**config.mk**
```make
export PLATFORM = asap7
export DESIGN_NAME = instr_fetch_unit
export DESIGN_NICKNAME = d
export VERILOG_FILES = /design/src/rtl/instr_fetch_unit.sv
export SDC_FILE = /design/constraint.sdc
export NUM_CORES = 1
export LEC_CHECK = 0
export BUFFER_PORTS_ARGS = -buffer_cell BUFx2_ASAP7_75t_R
export CORE_MARGIN = 1
export CORE_UTILIZATION = 45
export CORNER = BC
export DETAILED_ROUTE_END_ITERATION = 10
export HOLD_SLACK_MARGIN = 6.0
export PLACE_DENSITY = 0.67
export SLEW_MARGIN = 20
export SYNTH_ARGS = -nofsm -noshare
export SYNTH_HDL_FRONTEND = slang
export SYNTH_SLANG_ARGS = --single-unit
```
**constraint.sdc**
```tcl
# times in ps, capacitances in fF
create_clock -name clk -period 420 [get_ports clk]
set_clock_uncertainty 20 [all_clocks]
set_input_delay 42 -clock clk [delete_from_list [all_inputs] [get_ports clk]]
set_output_delay 42 -clock clk [all_outputs]
set_load 5 [all_outputs]
```
**src/rtl/instr_fetch_unit.sv**
```systemverilog
// Instruction fetch unit: PC sequencing, one-cycle-latency program-memory
// reads and a 2-entry {pc, instr} buffer toward the datapath.
// Optional HALT detection is enabled by defining FETCH_HALT_DETECT_EN.
module instr_fetch_unit #(
    parameter int         RAM_WIDTH     = 32,
    parameter int         RAM_ADDR_BITS = 9,
    parameter logic [4:0] HALT_OPCODE   = 5'd31
) (
    input  logic                     clk,
    input  logic                     reset,
    input  logic                     fetch_en,
    output logic                     imem_en,
    output logic [RAM_ADDR_BITS-1:0] imem_addr,
    input  logic [RAM_WIDTH-1:0]     imem_rdata,
    input  logic                     branch_valid,
    input  logic [RAM_ADDR_BITS-1:0] branch_target,
    output logic                     instr_valid,
    input  logic                     instr_ready,
    output logic [RAM_WIDTH-1:0]     instr_out,
    output logic [RAM_ADDR_BITS-1:0] instr_pc,
    output logic                     halted
);

    logic [RAM_ADDR_BITS-1:0] pc;
    logic [RAM_ADDR_BITS-1:0] pc_mem [2];
    logic [RAM_WIDTH-1:0]     instr_mem [2];
    logic                     rd_ptr;
    logic                     wr_ptr;
    logic [1:0]               count;
    logic                     vld_p0;
    logic [RAM_ADDR_BITS-1:0] pc_p0;
    logic                     pop;
    logic                     push;
    logic                     is_run;
    logic                     halt_go;
    logic [2:0]               occupancy;

`ifdef FETCH_HALT_DETECT_EN
    typedef enum logic {RUN, HALT} state_t;
    state_t state;

    assign is_run  = (state == RUN);
    assign halt_go = pop && (instr_out[31:27] == HALT_OPCODE);
    assign halted  = (state == HALT) && !reset;
`else
    logic unused_halt_opcode;

    // No HALT state in this build: the opcode is just data.
    assign unused_halt_opcode = ^HALT_OPCODE;
    assign is_run  = 1'b1;
    assign halt_go = 1'b0;
    assign halted  = 1'b0;
`endif

    assign instr_valid = (count != 2'd0) && !reset;
    assign instr_out   = instr_valid ? instr_mem[rd_ptr] : '0;
    assign instr_pc    = instr_valid ? pc_mem[rd_ptr] : '0;
    assign pop         = instr_valid && instr_ready;

    // An in-flight read is dropped by a branch or by entering HALT.
    assign push = vld_p0 && !branch_valid && is_run;

    // Buffered plus in-flight entries; a pop this cycle frees one slot.
    assign occupancy = {1'b0, count} + {2'b00, vld_p0};
    assign imem_en   = !reset && is_run && fetch_en && !branch_valid &&
                       (occupancy < (3'd2 + {2'b00, pop}));
    assign imem_addr = pc;

    // Control state: PC, buffer pointers/count, in-flight flag and run state.
    always_ff @(posedge clk) begin
        if (reset) begin
            pc     <= '0;
            count  <= 2'd0;
            rd_ptr <= 1'b0;
            wr_ptr <= 1'b0;
            vld_p0 <= 1'b0;
`ifdef FETCH_HALT_DETECT_EN
            state  <= RUN;
`endif
        end else if (branch_valid) begin
            pc     <= branch_target;
            count  <= 2'd0;
            rd_ptr <= 1'b0;
            wr_ptr <= 1'b0;
            vld_p0 <= 1'b0;
`ifdef FETCH_HALT_DETECT_EN
            state  <= RUN;
`endif
        end else if (halt_go) begin
            count  <= 2'd0;
            rd_ptr <= 1'b0;
            wr_ptr <= 1'b0;
            vld_p0 <= 1'b0;
`ifdef FETCH_HALT_DETECT_EN
            state  <= HALT;
`endif
        end else begin
            vld_p0 <= imem_en;
            if (imem_en)
                pc <= pc + 1'b1;
            if (push)
                wr_ptr <= ~wr_ptr;
            if (pop)
                rd_ptr <= ~rd_ptr;
            count <= count + {1'b0, push} - {1'b0, pop};
        end
    end

    // ---- stage p0: issued read address; buffer write on data return ----
    always_ff @(posedge clk) begin
        if (imem_en)
            pc_p0 <= pc;
        if (push) begin
            pc_mem[wr_ptr]    <= pc_p0;
            instr_mem[wr_ptr] <= imem_rdata;
        end
    end

endmodule

```
---- Word level (Yosys, flattened, before mapping) ----
Memories as Yosys holds them, arrays and structs flattened. A register that Yosys moved wholly into a read port is not among the register bits.
Index checks and enable logic that the tools add are counted.
storage, ports and cells
  RAM bits ................................ 82
  word-level logic and storage cells ...... 37
  register bits ........................... 23
  memories kept ........................... 2
memories
  memory     depth  bits a word  rd ports  clocked after Yosys merged registers in  wr ports  RTL line  text
  instr_mem  2      32           1         1                                        1         26        logic [RAM_WIDTH-1:0] instr_mem [2];
  pc_mem     2      9            1         1                                        1         25        logic [RAM_ADDR_BITS-1:0] pc_mem [2];
cells by class
  order comparisons ....................... 1
  bitwise gates (word level) .............. 2
  mux-type cells .......................... 10
  add/sub/neg operators ................... 5
  reductions and logical operators ........ 11
operators by type and width
  cell                 count
  $mux 32              1
  $mux 9               3
  $add 9x1->9 const B  1
  $logic_and 1x1->1    6
  $mux 1               6
  $reduce_bool 2->1    2
  $add 2x1->3          1
  $add 2x1->3 const A  1
  $lt 3x3->1           1
  $add 2x1->2          1
  $logic_not 1->1      2
  $not 1->1            2
  $reduce_or 2->1      1
  $sub 2x1->2          1

---- Depth between registers and ports, before layout ----
Gate-level depths: netlist (run 1).
  depth in word-level cells ............... 8
  gate-level depth with buffers ........... 7
  mapped depth without buffers ............ 6

---- Worst setup path after synthesis (run 1) ----
Ideal clock, no wire load.
  path type ............................... register to register
  from .................................... register vld_p0
  to ...................................... register pc[7], in the netlist imem_addr[7]
  period minus slack after synthesis ...... 207.5 ps
  buffers on the path ..................... 1
  arrival time ............................ 172.4 ps
  data required time ...................... 384.9 ps
  path slack .............................. 212.5 ps
  stages on the path, launching flop included .. 7
  setup time .............................. 15.1 ps
  path through ............................ DFFHQNx1 AND2x4 OA211x2 OAI21x1 BUFx3 AO22x1 OA21x2
on the way
  cells in the longest elaborated chain, start to end .. 4
RTL lines
  element                      RTL line  text
  start, declared              30        logic vld_p0;
  start signal, assigned       98        vld_p0 <= imem_en;
  $add 2x1->3                  64        assign occupancy = {1'b0, count} + {2'b00, vld_p0};
  $lt 3x3->1                   66        (occupancy < (3'd2 + {2'b00, pop}));
  $logic_and 1x1->1            65        assign imem_en = !reset && is_run && fetch_en && !branch_valid &&
  $reduce_bool 2->1 (no line)  n/a
  end signal, assigned         81        pc <= branch_target;
  end signal, assigned         100       pc <= pc + 1'b1;
  end, declared                24        logic [RAM_ADDR_BITS-1:0] pc;
No other way between the ends.
A chain may end at the register's enable or synchronous reset.

==> results of run 1 <==
stage by stage:
stage,instances,worst slack [ps],instance area (um^2)
after global placement,691,142,76.0
after floorplan,539,213,68.8
final,800,88.0,85.9
after CTS,788,96.8,85.1
after global routing,800,83.8,85.9
after detailed placement,693,144,76.3
metal layers:
| metal | vias up | track usage [%] | wire, um | share of wire [%] |
|---|---|---|---|---|
| M6 | 0 | 0 | 0 | 0 |
| M7 | - | 0 | 0 | 0 |
| M4 | 60 | 2.47 | 102 | 8.0 |
| M3 | 256 | 14.4 | 592 | 46 |
| M5 | 0 | 3.03 | 51 | 4.0 |
| M2 | 2646 | 17.9 | 530 | 42 |
| M1 | 2094 | - | - | - |
cell type report:
| cell class | count | area (um^2) | area share [%] |
|---|---|---|---|
| clock buffers | 13 | 2.67 | 3.10 |
| clock inverters | 3 | 0.306 | 0.356 |
| inverters | 60 | 2.65 | 3.09 |
| multi-input cells | 333 | 32.2 | 37.5 |
| flip-flops and latches | 106 | 30.9 | 36.0 |
| well taps | 90 | 2.62 | 3.05 |
| tie cells | 1 | 0.0437 | 0.0509 |
| repair buffers | 194 | 14.5 | 16.9 |
cell families (layout without fill, tap and decap cells):
logic type,after synthesis,in the layout
other,1,1
flip-flops,106,106
AND/OR/NAND/NOR,163,163
buffers and inverters,99,270
AO/OA/AOI/OAI,166,166
XOR/XNOR,4,4
registers in the layout (all words and copies together), names as in the netlist, named ones only:
name / count
instr_mem: 64
imem_addr: 9
vld_p0: 1
wr_ptr: 1
pc_p0: 9
pc_mem: 18
count: 2
rd_ptr: 1
path summary, 6_finish.rpt:
kind                          start                          to  slack (ps)
max                            flop                 instr_pc[1]          88
min                  imem_rdata[21]  instr_mem[0][21]$_DFFE_PP_           8
max reg2reg       vld_p0$_SDFF_PP0_  instr_mem[1][10]$_DFFE_PP_         162
min reg2reg  pc_mem[0][6]$_DFFE_PP_      pc_mem[0][6]$_DFFE_PP_          18
report_power, final:
| group | internal, W | switching, W | leakage, nW |
|---|---|---|---|
| Combinational | 0.000107 | 0.0000688 | 35.7 |
| Sequential | 0.000472 | 0.0000502 | 15.7 |
| Clock | 0.000184 | 0.000139 | 2.76 |
cells in the final DEF, fill, tap and decap left out, drive strengths merged:
cell type,count
AND2,18
AND3,7
AO21,66
AO22,5
AO221,1
AO32,4
AOI21,12
AOI211,1
BUF,207
DFFHQN,106
INV,63
NAND2,60
NOR2,71
OA21,30
OA211,44
OAI21,3
OR3,4
OR4,3
TIELO,1
XNOR2,3
XOR2,1
critical path, stage by stage (launching register included):
cell and delay, ps:
DFFHQNx2 90, BUFx6f 38, OA211x2 41, BUFx2 21
==> summary.txt, run 1 <==
Outcome
  – Status: completed

Clock network
  – Clock root buffer master: BUFx4
  – Number of hold buffers added after cts: 79
  – Worst-path clk slew: approximately 23 ps
  – Clock Path Buffers: 2
  – CTS tree: done
  – Clk Latency, worst-skew pair: slightly above 50 ps
  – Clock buffer count from CTS: 9
  – Setup bufs post-CTS: 0
  – Post-CTS Resized: 0
  – CTS HTree Levels: 3
  – Clk sink count: 106

Worst hold path
  – Hold Path Stages: 4
  – Worst Hold Class: primary input to flop

Layout
  – Share of cells above drive strength 1: a little over two fifths
  – Ant diodes: 0
  – Synthesis-to-layout area growth: 25.0%
  – Final #Nets: about 750
  – Fin util: 57.4%
  – FILL cells: about 800

Critical path
  – Setup crit end kind: output pin
  – Worst EP arrival: ~270 ps
  – Worst endpoint required time: 358 ps
  – Element type at the critical path start: flop
  – R2r worst-path depth: 5
  – Worst Path Max Fanout: 50
  – Crit Path Class: flop to output pin

Synthesis
  – Asr flop ratio synth: 0%
  – Largest family of logic cells by synthesized area: compound AO/OA/AOI/OAI gates
  – Most numerous cell in the Yosys netlist: DFFHQNx1
  – Cell taking the most area after synthesis: DFFHQNx1
  – Ys flop type: DFFHQNx1
  – Mean post-synth cell area: approximately 0.13 um^2
  – Mapped cell area: 68.8 um^2
  – FF+latch count, synth: ~110
  – Post-synth top cells: DFFHQNx1, NOR2x1, AO21x1, NAND2x1, INVx1
  – Post-synthesis compound-gate area fraction: 25.0%
  – Top cell type's share of synthesized area: 44.9%
  – Simple-gate portion of the synthesized area: between 20% and 30%
  – Synthesized net count: about 600
  – Xor and xnor area share after synthesis: 0.933%
  – Sequential share of the synthesized area: between 40% and 50%
  – Post-synthesis cell count: 539
  – Yosys warns: 1
  – Synth area leaders: DFFHQNx1, NOR2x1, AO21x1, NAND2x1, OA211x2
  – Synth cell types: 25
  – Post-synthesis adder-cell area fraction: 0%

Die
  – I/O pin count: 99
  – Site row count: 45
  – Die H: 14.4 um
  – Die width: roughly 14 um
  – CORE AREA: 150 um^2
  – Starting Density: between 40% and 50%
  – DIE AREA: approximately 210 um^2

STA
  – Hold slack: just over 8 ps
  – Crit path time final: 332 ps
  – Setup TNS Final: 0 ps
  – Final hold vios: 0
  – Final Setup Violations: 0
  – RSZ-0062 raised after global routing: false
  – Final slew viol count: 0
  – Slew HR: a little over half
  – Worst Tran Pin Value: around 140 ps
  – Fin crit share: around 79%
  – Max Fclk: ~3000 MHz

Placement
  – Port bufs: between 90 and 100
  – Gpl congestion: 0.537
  – Detail Placement HPWL: 845 um

GRT
  – Vias in the first global route: 4754
  – GRT Total Usage: ~7.7%
  – Total gr overflow: 0
  – First-pass GRT wire length: around 2100 um
  – Largest net degree at the start of global routing: between 50 and 60

Route
  – DRC: 0
  – First DRT Iteration DRCs: 167
  – Routed Wire Length: around 1300 um
  – Antenna viol nets, final: 0
  – Drt pass-1 iters: 4
  – Via count: slightly above 5000
  – Wirelength per Cell: 1.60 um
  – Vias/cell: between 6 and 7

Pwr
  – Pleak: approximately 54 nW
  – VDD IR max: around 3.1 mV
  – Pwr Total: just over 0.001 W
  – Pwr dens: about 12000 nW/um^2

Run
  – Maxcap violations: 0
(Power assumes the default switching activity.)
==> run 2, diff against run 1 <==
--- a/config.mk
+++ b/config.mk
@@ -5,6 +5,7 @@
 export SDC_FILE = /design/constraint.sdc
 export NUM_CORES = 1
 export LEC_CHECK = 0
+export ABC_AREA = 1
 export BUFFER_PORTS_ARGS = -buffer_cell BUFx2_ASAP7_75t_R
 export CORE_MARGIN = 1
 export CORE_UTILIZATION = 45
==> constraint.sdc (replaced) <==
# times in ps, capacitances in fF
create_clock -name clk -period 341 [get_ports clk]
set_clock_uncertainty 20 [all_clocks]
set_input_delay 34.1 -clock clk [delete_from_list [all_inputs] [get_ports clk]]
set_output_delay 34.1 -clock clk [all_outputs]
set_load 5 [all_outputs]
==> run 2 against run 1 <==
  * First-iteration DRC count is 53% lower
  * Synthesized area increased by 8.4%
  * Critical endpoint is now imem_en
  * Highest routed layer unchanged
  * Sequential share of layout area down 3.2 points
  * Final cell count rose by 18%
  * Critical path depth up 1
  * Sequential cell count is the same
  * Clock power grew 10%
==> summary.txt, run 2 <==
Pwr
  – P_sw: between 0.0002 and 0.0003 W
  – Sw Ratio: 25.4%
  – Clock power frac: 30.5%
  – Reg power frac: 50.2%
  – Pwr dens: roughly 12000 nW/um^2
  – Internal: between 0.0008 and 0.0009 W
  – Power share of the combinational group: about a fifth
  – VDD IR max: roughly 3.6 mV
  – Pleak: 60.6 nW

STA
  – Setup TNS Final: 0 ps
  – Crit path time final: between 300 and 400 ps
  – Hold slack: ~10 ps
  – Fin crit share: approximately 92%
  – Worst Tran Pin Value: around 110 ps
  – Slew HR: between 60% and 70%
  – RSZ-0062 raised after global routing: false
  – Max Fclk: around 3200 MHz
  – Final hold vios: 0
  – Final slew viol count: 0
  – Final Setup Violations: 0

Layout
  – Area of the multi-input gates: approximately 36 um^2
  – FF+latch area: just over 30 um^2
  – Largest reg by FF count: instr_mem
  – Synthesis-to-layout area growth: 26.5%
  – Top Registers: instr_mem x64, pc_mem x18
  – Max reg flops: 64
  – Ant diodes: 0
  – Final #Nets: 890
  – Most frequent cells in the layout: BUFx2, DFFHQNx1, AO21x1, INVx1, NAND2x1
  – FILL cells: slightly above 900
  – Share of cells above drive strength 1: approximately 37%
  – Commonest non-fill, non-tap cell in the layout: BUFx2

Clock network
  – Worst-path clk slew: approximately 23 ps
  – CTS tree: done
  – Post-CTS Resized: 0
  – Clock root buffer master: BUFx4
  – Clock buffer count from CTS: 9
  – Clk Latency, worst-skew pair: between 50 and 60 ps
  – Number of hold buffers added after cts: 129
  – CTS HTree Levels: 3
  – Clk sink count: about 110
  – Clock Path Buffers: 2
  – Setup bufs post-CTS: 0

Run
  – Maxcap violations: 0

Route
  – Antenna viol nets, final: 0
  – Routed Wire Length: about 1400 um
  – First DRT Iteration DRCs: 78
  – Wirelength per Cell: between 1.5 and 2 um
  – Via count: between 5000 and 6000
  – Drt pass-1 iters: 3
  – DRC: 0
  – Vias/cell: about 6.0

Placement
  – Port bufs: 97
  – Detail Placement HPWL: about 960 um
  – Gpl congestion: about 0.55

Die
  – Site row count: 47
  – Die H: between 10 and 15 um
  – Die width: roughly 15 um
  – Starting Density: 45.9%
  – CORE AREA: roughly 160 um^2
  – DIE AREA: 221 um^2
  – I/O pin count: just under 100

Critical path
  – Worst endpoint required time: between 200 and 300 ps
  – Crit Path Class: flop to output pin
  – Worst Path Max Fanout: 21
  – Setup crit end kind: output pin
  – Worst EP arrival: 260 ps
  – R2r worst-path depth: 7
  – Element type at the critical path start: flop

Synthesis
  – Post-synthesis cell count: ~640
  – Ys flop type: DFFHQNx1
  – Synthesized net count: between 600 and 700
  – Top cell type's share of synthesized area: between 40 and 50%
  – Synth cell types: 23
  – Cell taking the most area after synthesis: DFFHQNx1
  – Mapped cell area: roughly 75 um^2
  – Sequential share of the synthesized area: 41.5%
  – Yosys warns: 1
  – Most numerous cell in the Yosys netlist: DFFHQNx1
  – Post-synth top cells: DFFHQNx1, AO21x1, INVx1, NAND2x1, NOR2x1
  – Asr flop ratio synth: 0%
  – Synth area leaders: DFFHQNx1, AO21x1, NAND2x1, NOR2x1, INVx1
  – FF+latch count, synth: 106
  – Mean post-synth cell area: ~0.12 um^2

GRT
  – GRT Total Usage: 8.24%
  – Largest net degree at the start of global routing: 40
  – Vias in the first global route: around 5600
  – Total gr overflow: 0
  – First-pass GRT wire length: around 2500 um

Worst hold path
  – Worst Hold Class: primary input to flop
  – Hold Path Stages: 5

Outcome
  – Status: completed
run 2: path summary, 6_finish.rpt:
check	slack [ps]	start	endpoint
max reg2reg	89	count[0]$_SDFF_PP0_	imem_addr[6]$_SDFFE_PP0P_
min	10	imem_rdata[31]	instr_mem[0][31]$_DFFE_PP_
max	27	count[0]$_SDFF_PP0_	imem_en
min reg2reg	18	pc_p0[4]$_DFFE_PP_	pc_mem[1][4]$_DFFE_PP_
run 2: area by class of cell:
class,instances,share of cell area (%)
repair buffers,237,18.6
well taps,94,2.91
inverters,103,4.83
multi-input cells,386,38.1
clock inverters,2,0.217
tie cells,1,0.0464
clock buffers,14,2.52
flip-flops and latches,106,32.8
run 2: cells by family (layout without fill, tap and decap cells):
| family | Yosys count | after routing | synth area share, % |
|---|---|---|---|
| flip-flops | 106 | 106 | 41.5 |
| AO/OA/AOI/OAI | 175 | 175 | 22.7 |
| buffers and inverters | 143 | 356 | 10.3 |
| AND/OR/NAND/NOR | 205 | 205 | 24.2 |
| XOR/XNOR | 6 | 6 | 1.29 |
| other | 1 | 1 | 0.0587 |
run 2: critical path: stages (launching register included):
cell	delay, ps
DFFHQNx1	60
AOI211x1	39
OAI21x1	39
INVx3	35
BUFx2	30
run 2: through the flow:
stage | area, um^2 | worst slack [ps] | util [%] | instances | power, W
4_1_cts | 94.3 | 24.7 | 58.0 | 943 | 0.00117
5_1_grt | 94.3 | 13.2 | 58.0 | 943 | 0.00120
3_5_place_dp | 82.3 | 75.5 | 50.7 | 798 | 0.000800
2_1_floorplan | 74.5 | 141 | - | 636 | 0.000768
3_3_place_gp | 82.3 | 78.9 | 50.7 | 798 | 0.000798
6_report | 94.3 | 27.1 | 58.0 | 943 | 0.00117
run 2: layer usage:
layer | wire, um | vias to the layer above | share of wire (%) | track usage [%]
M1 | - | 2397 | - | -
M2 | 582 | 2955 | 40 | 18.0
M3 | 703 | 241 | 49 | 16.8
M4 | 100 | 65 | 6.9 | 2.13
M5 | 55 | 0 | 3.8 | 3.01
M6 | 0 | 0 | 0 | 0
M7 | 0 | - | 0 | 0
run 2: power groups by stage:
stage / Combinational [W] / Sequential, W / Clock [W]
5_1_grt: 0.000236 / 0.000590 / 0.000374
4_1_cts: 0.000225 / 0.000587 / 0.000362
2_1_floorplan: 0.000165 / 0.000603 / 0
3_3_place_gp: 0.000192 / 0.000606 / 0
3_5_place_dp: 0.000193 / 0.000606 / 0
6_report: 0.000225 / 0.000587 / 0.000356
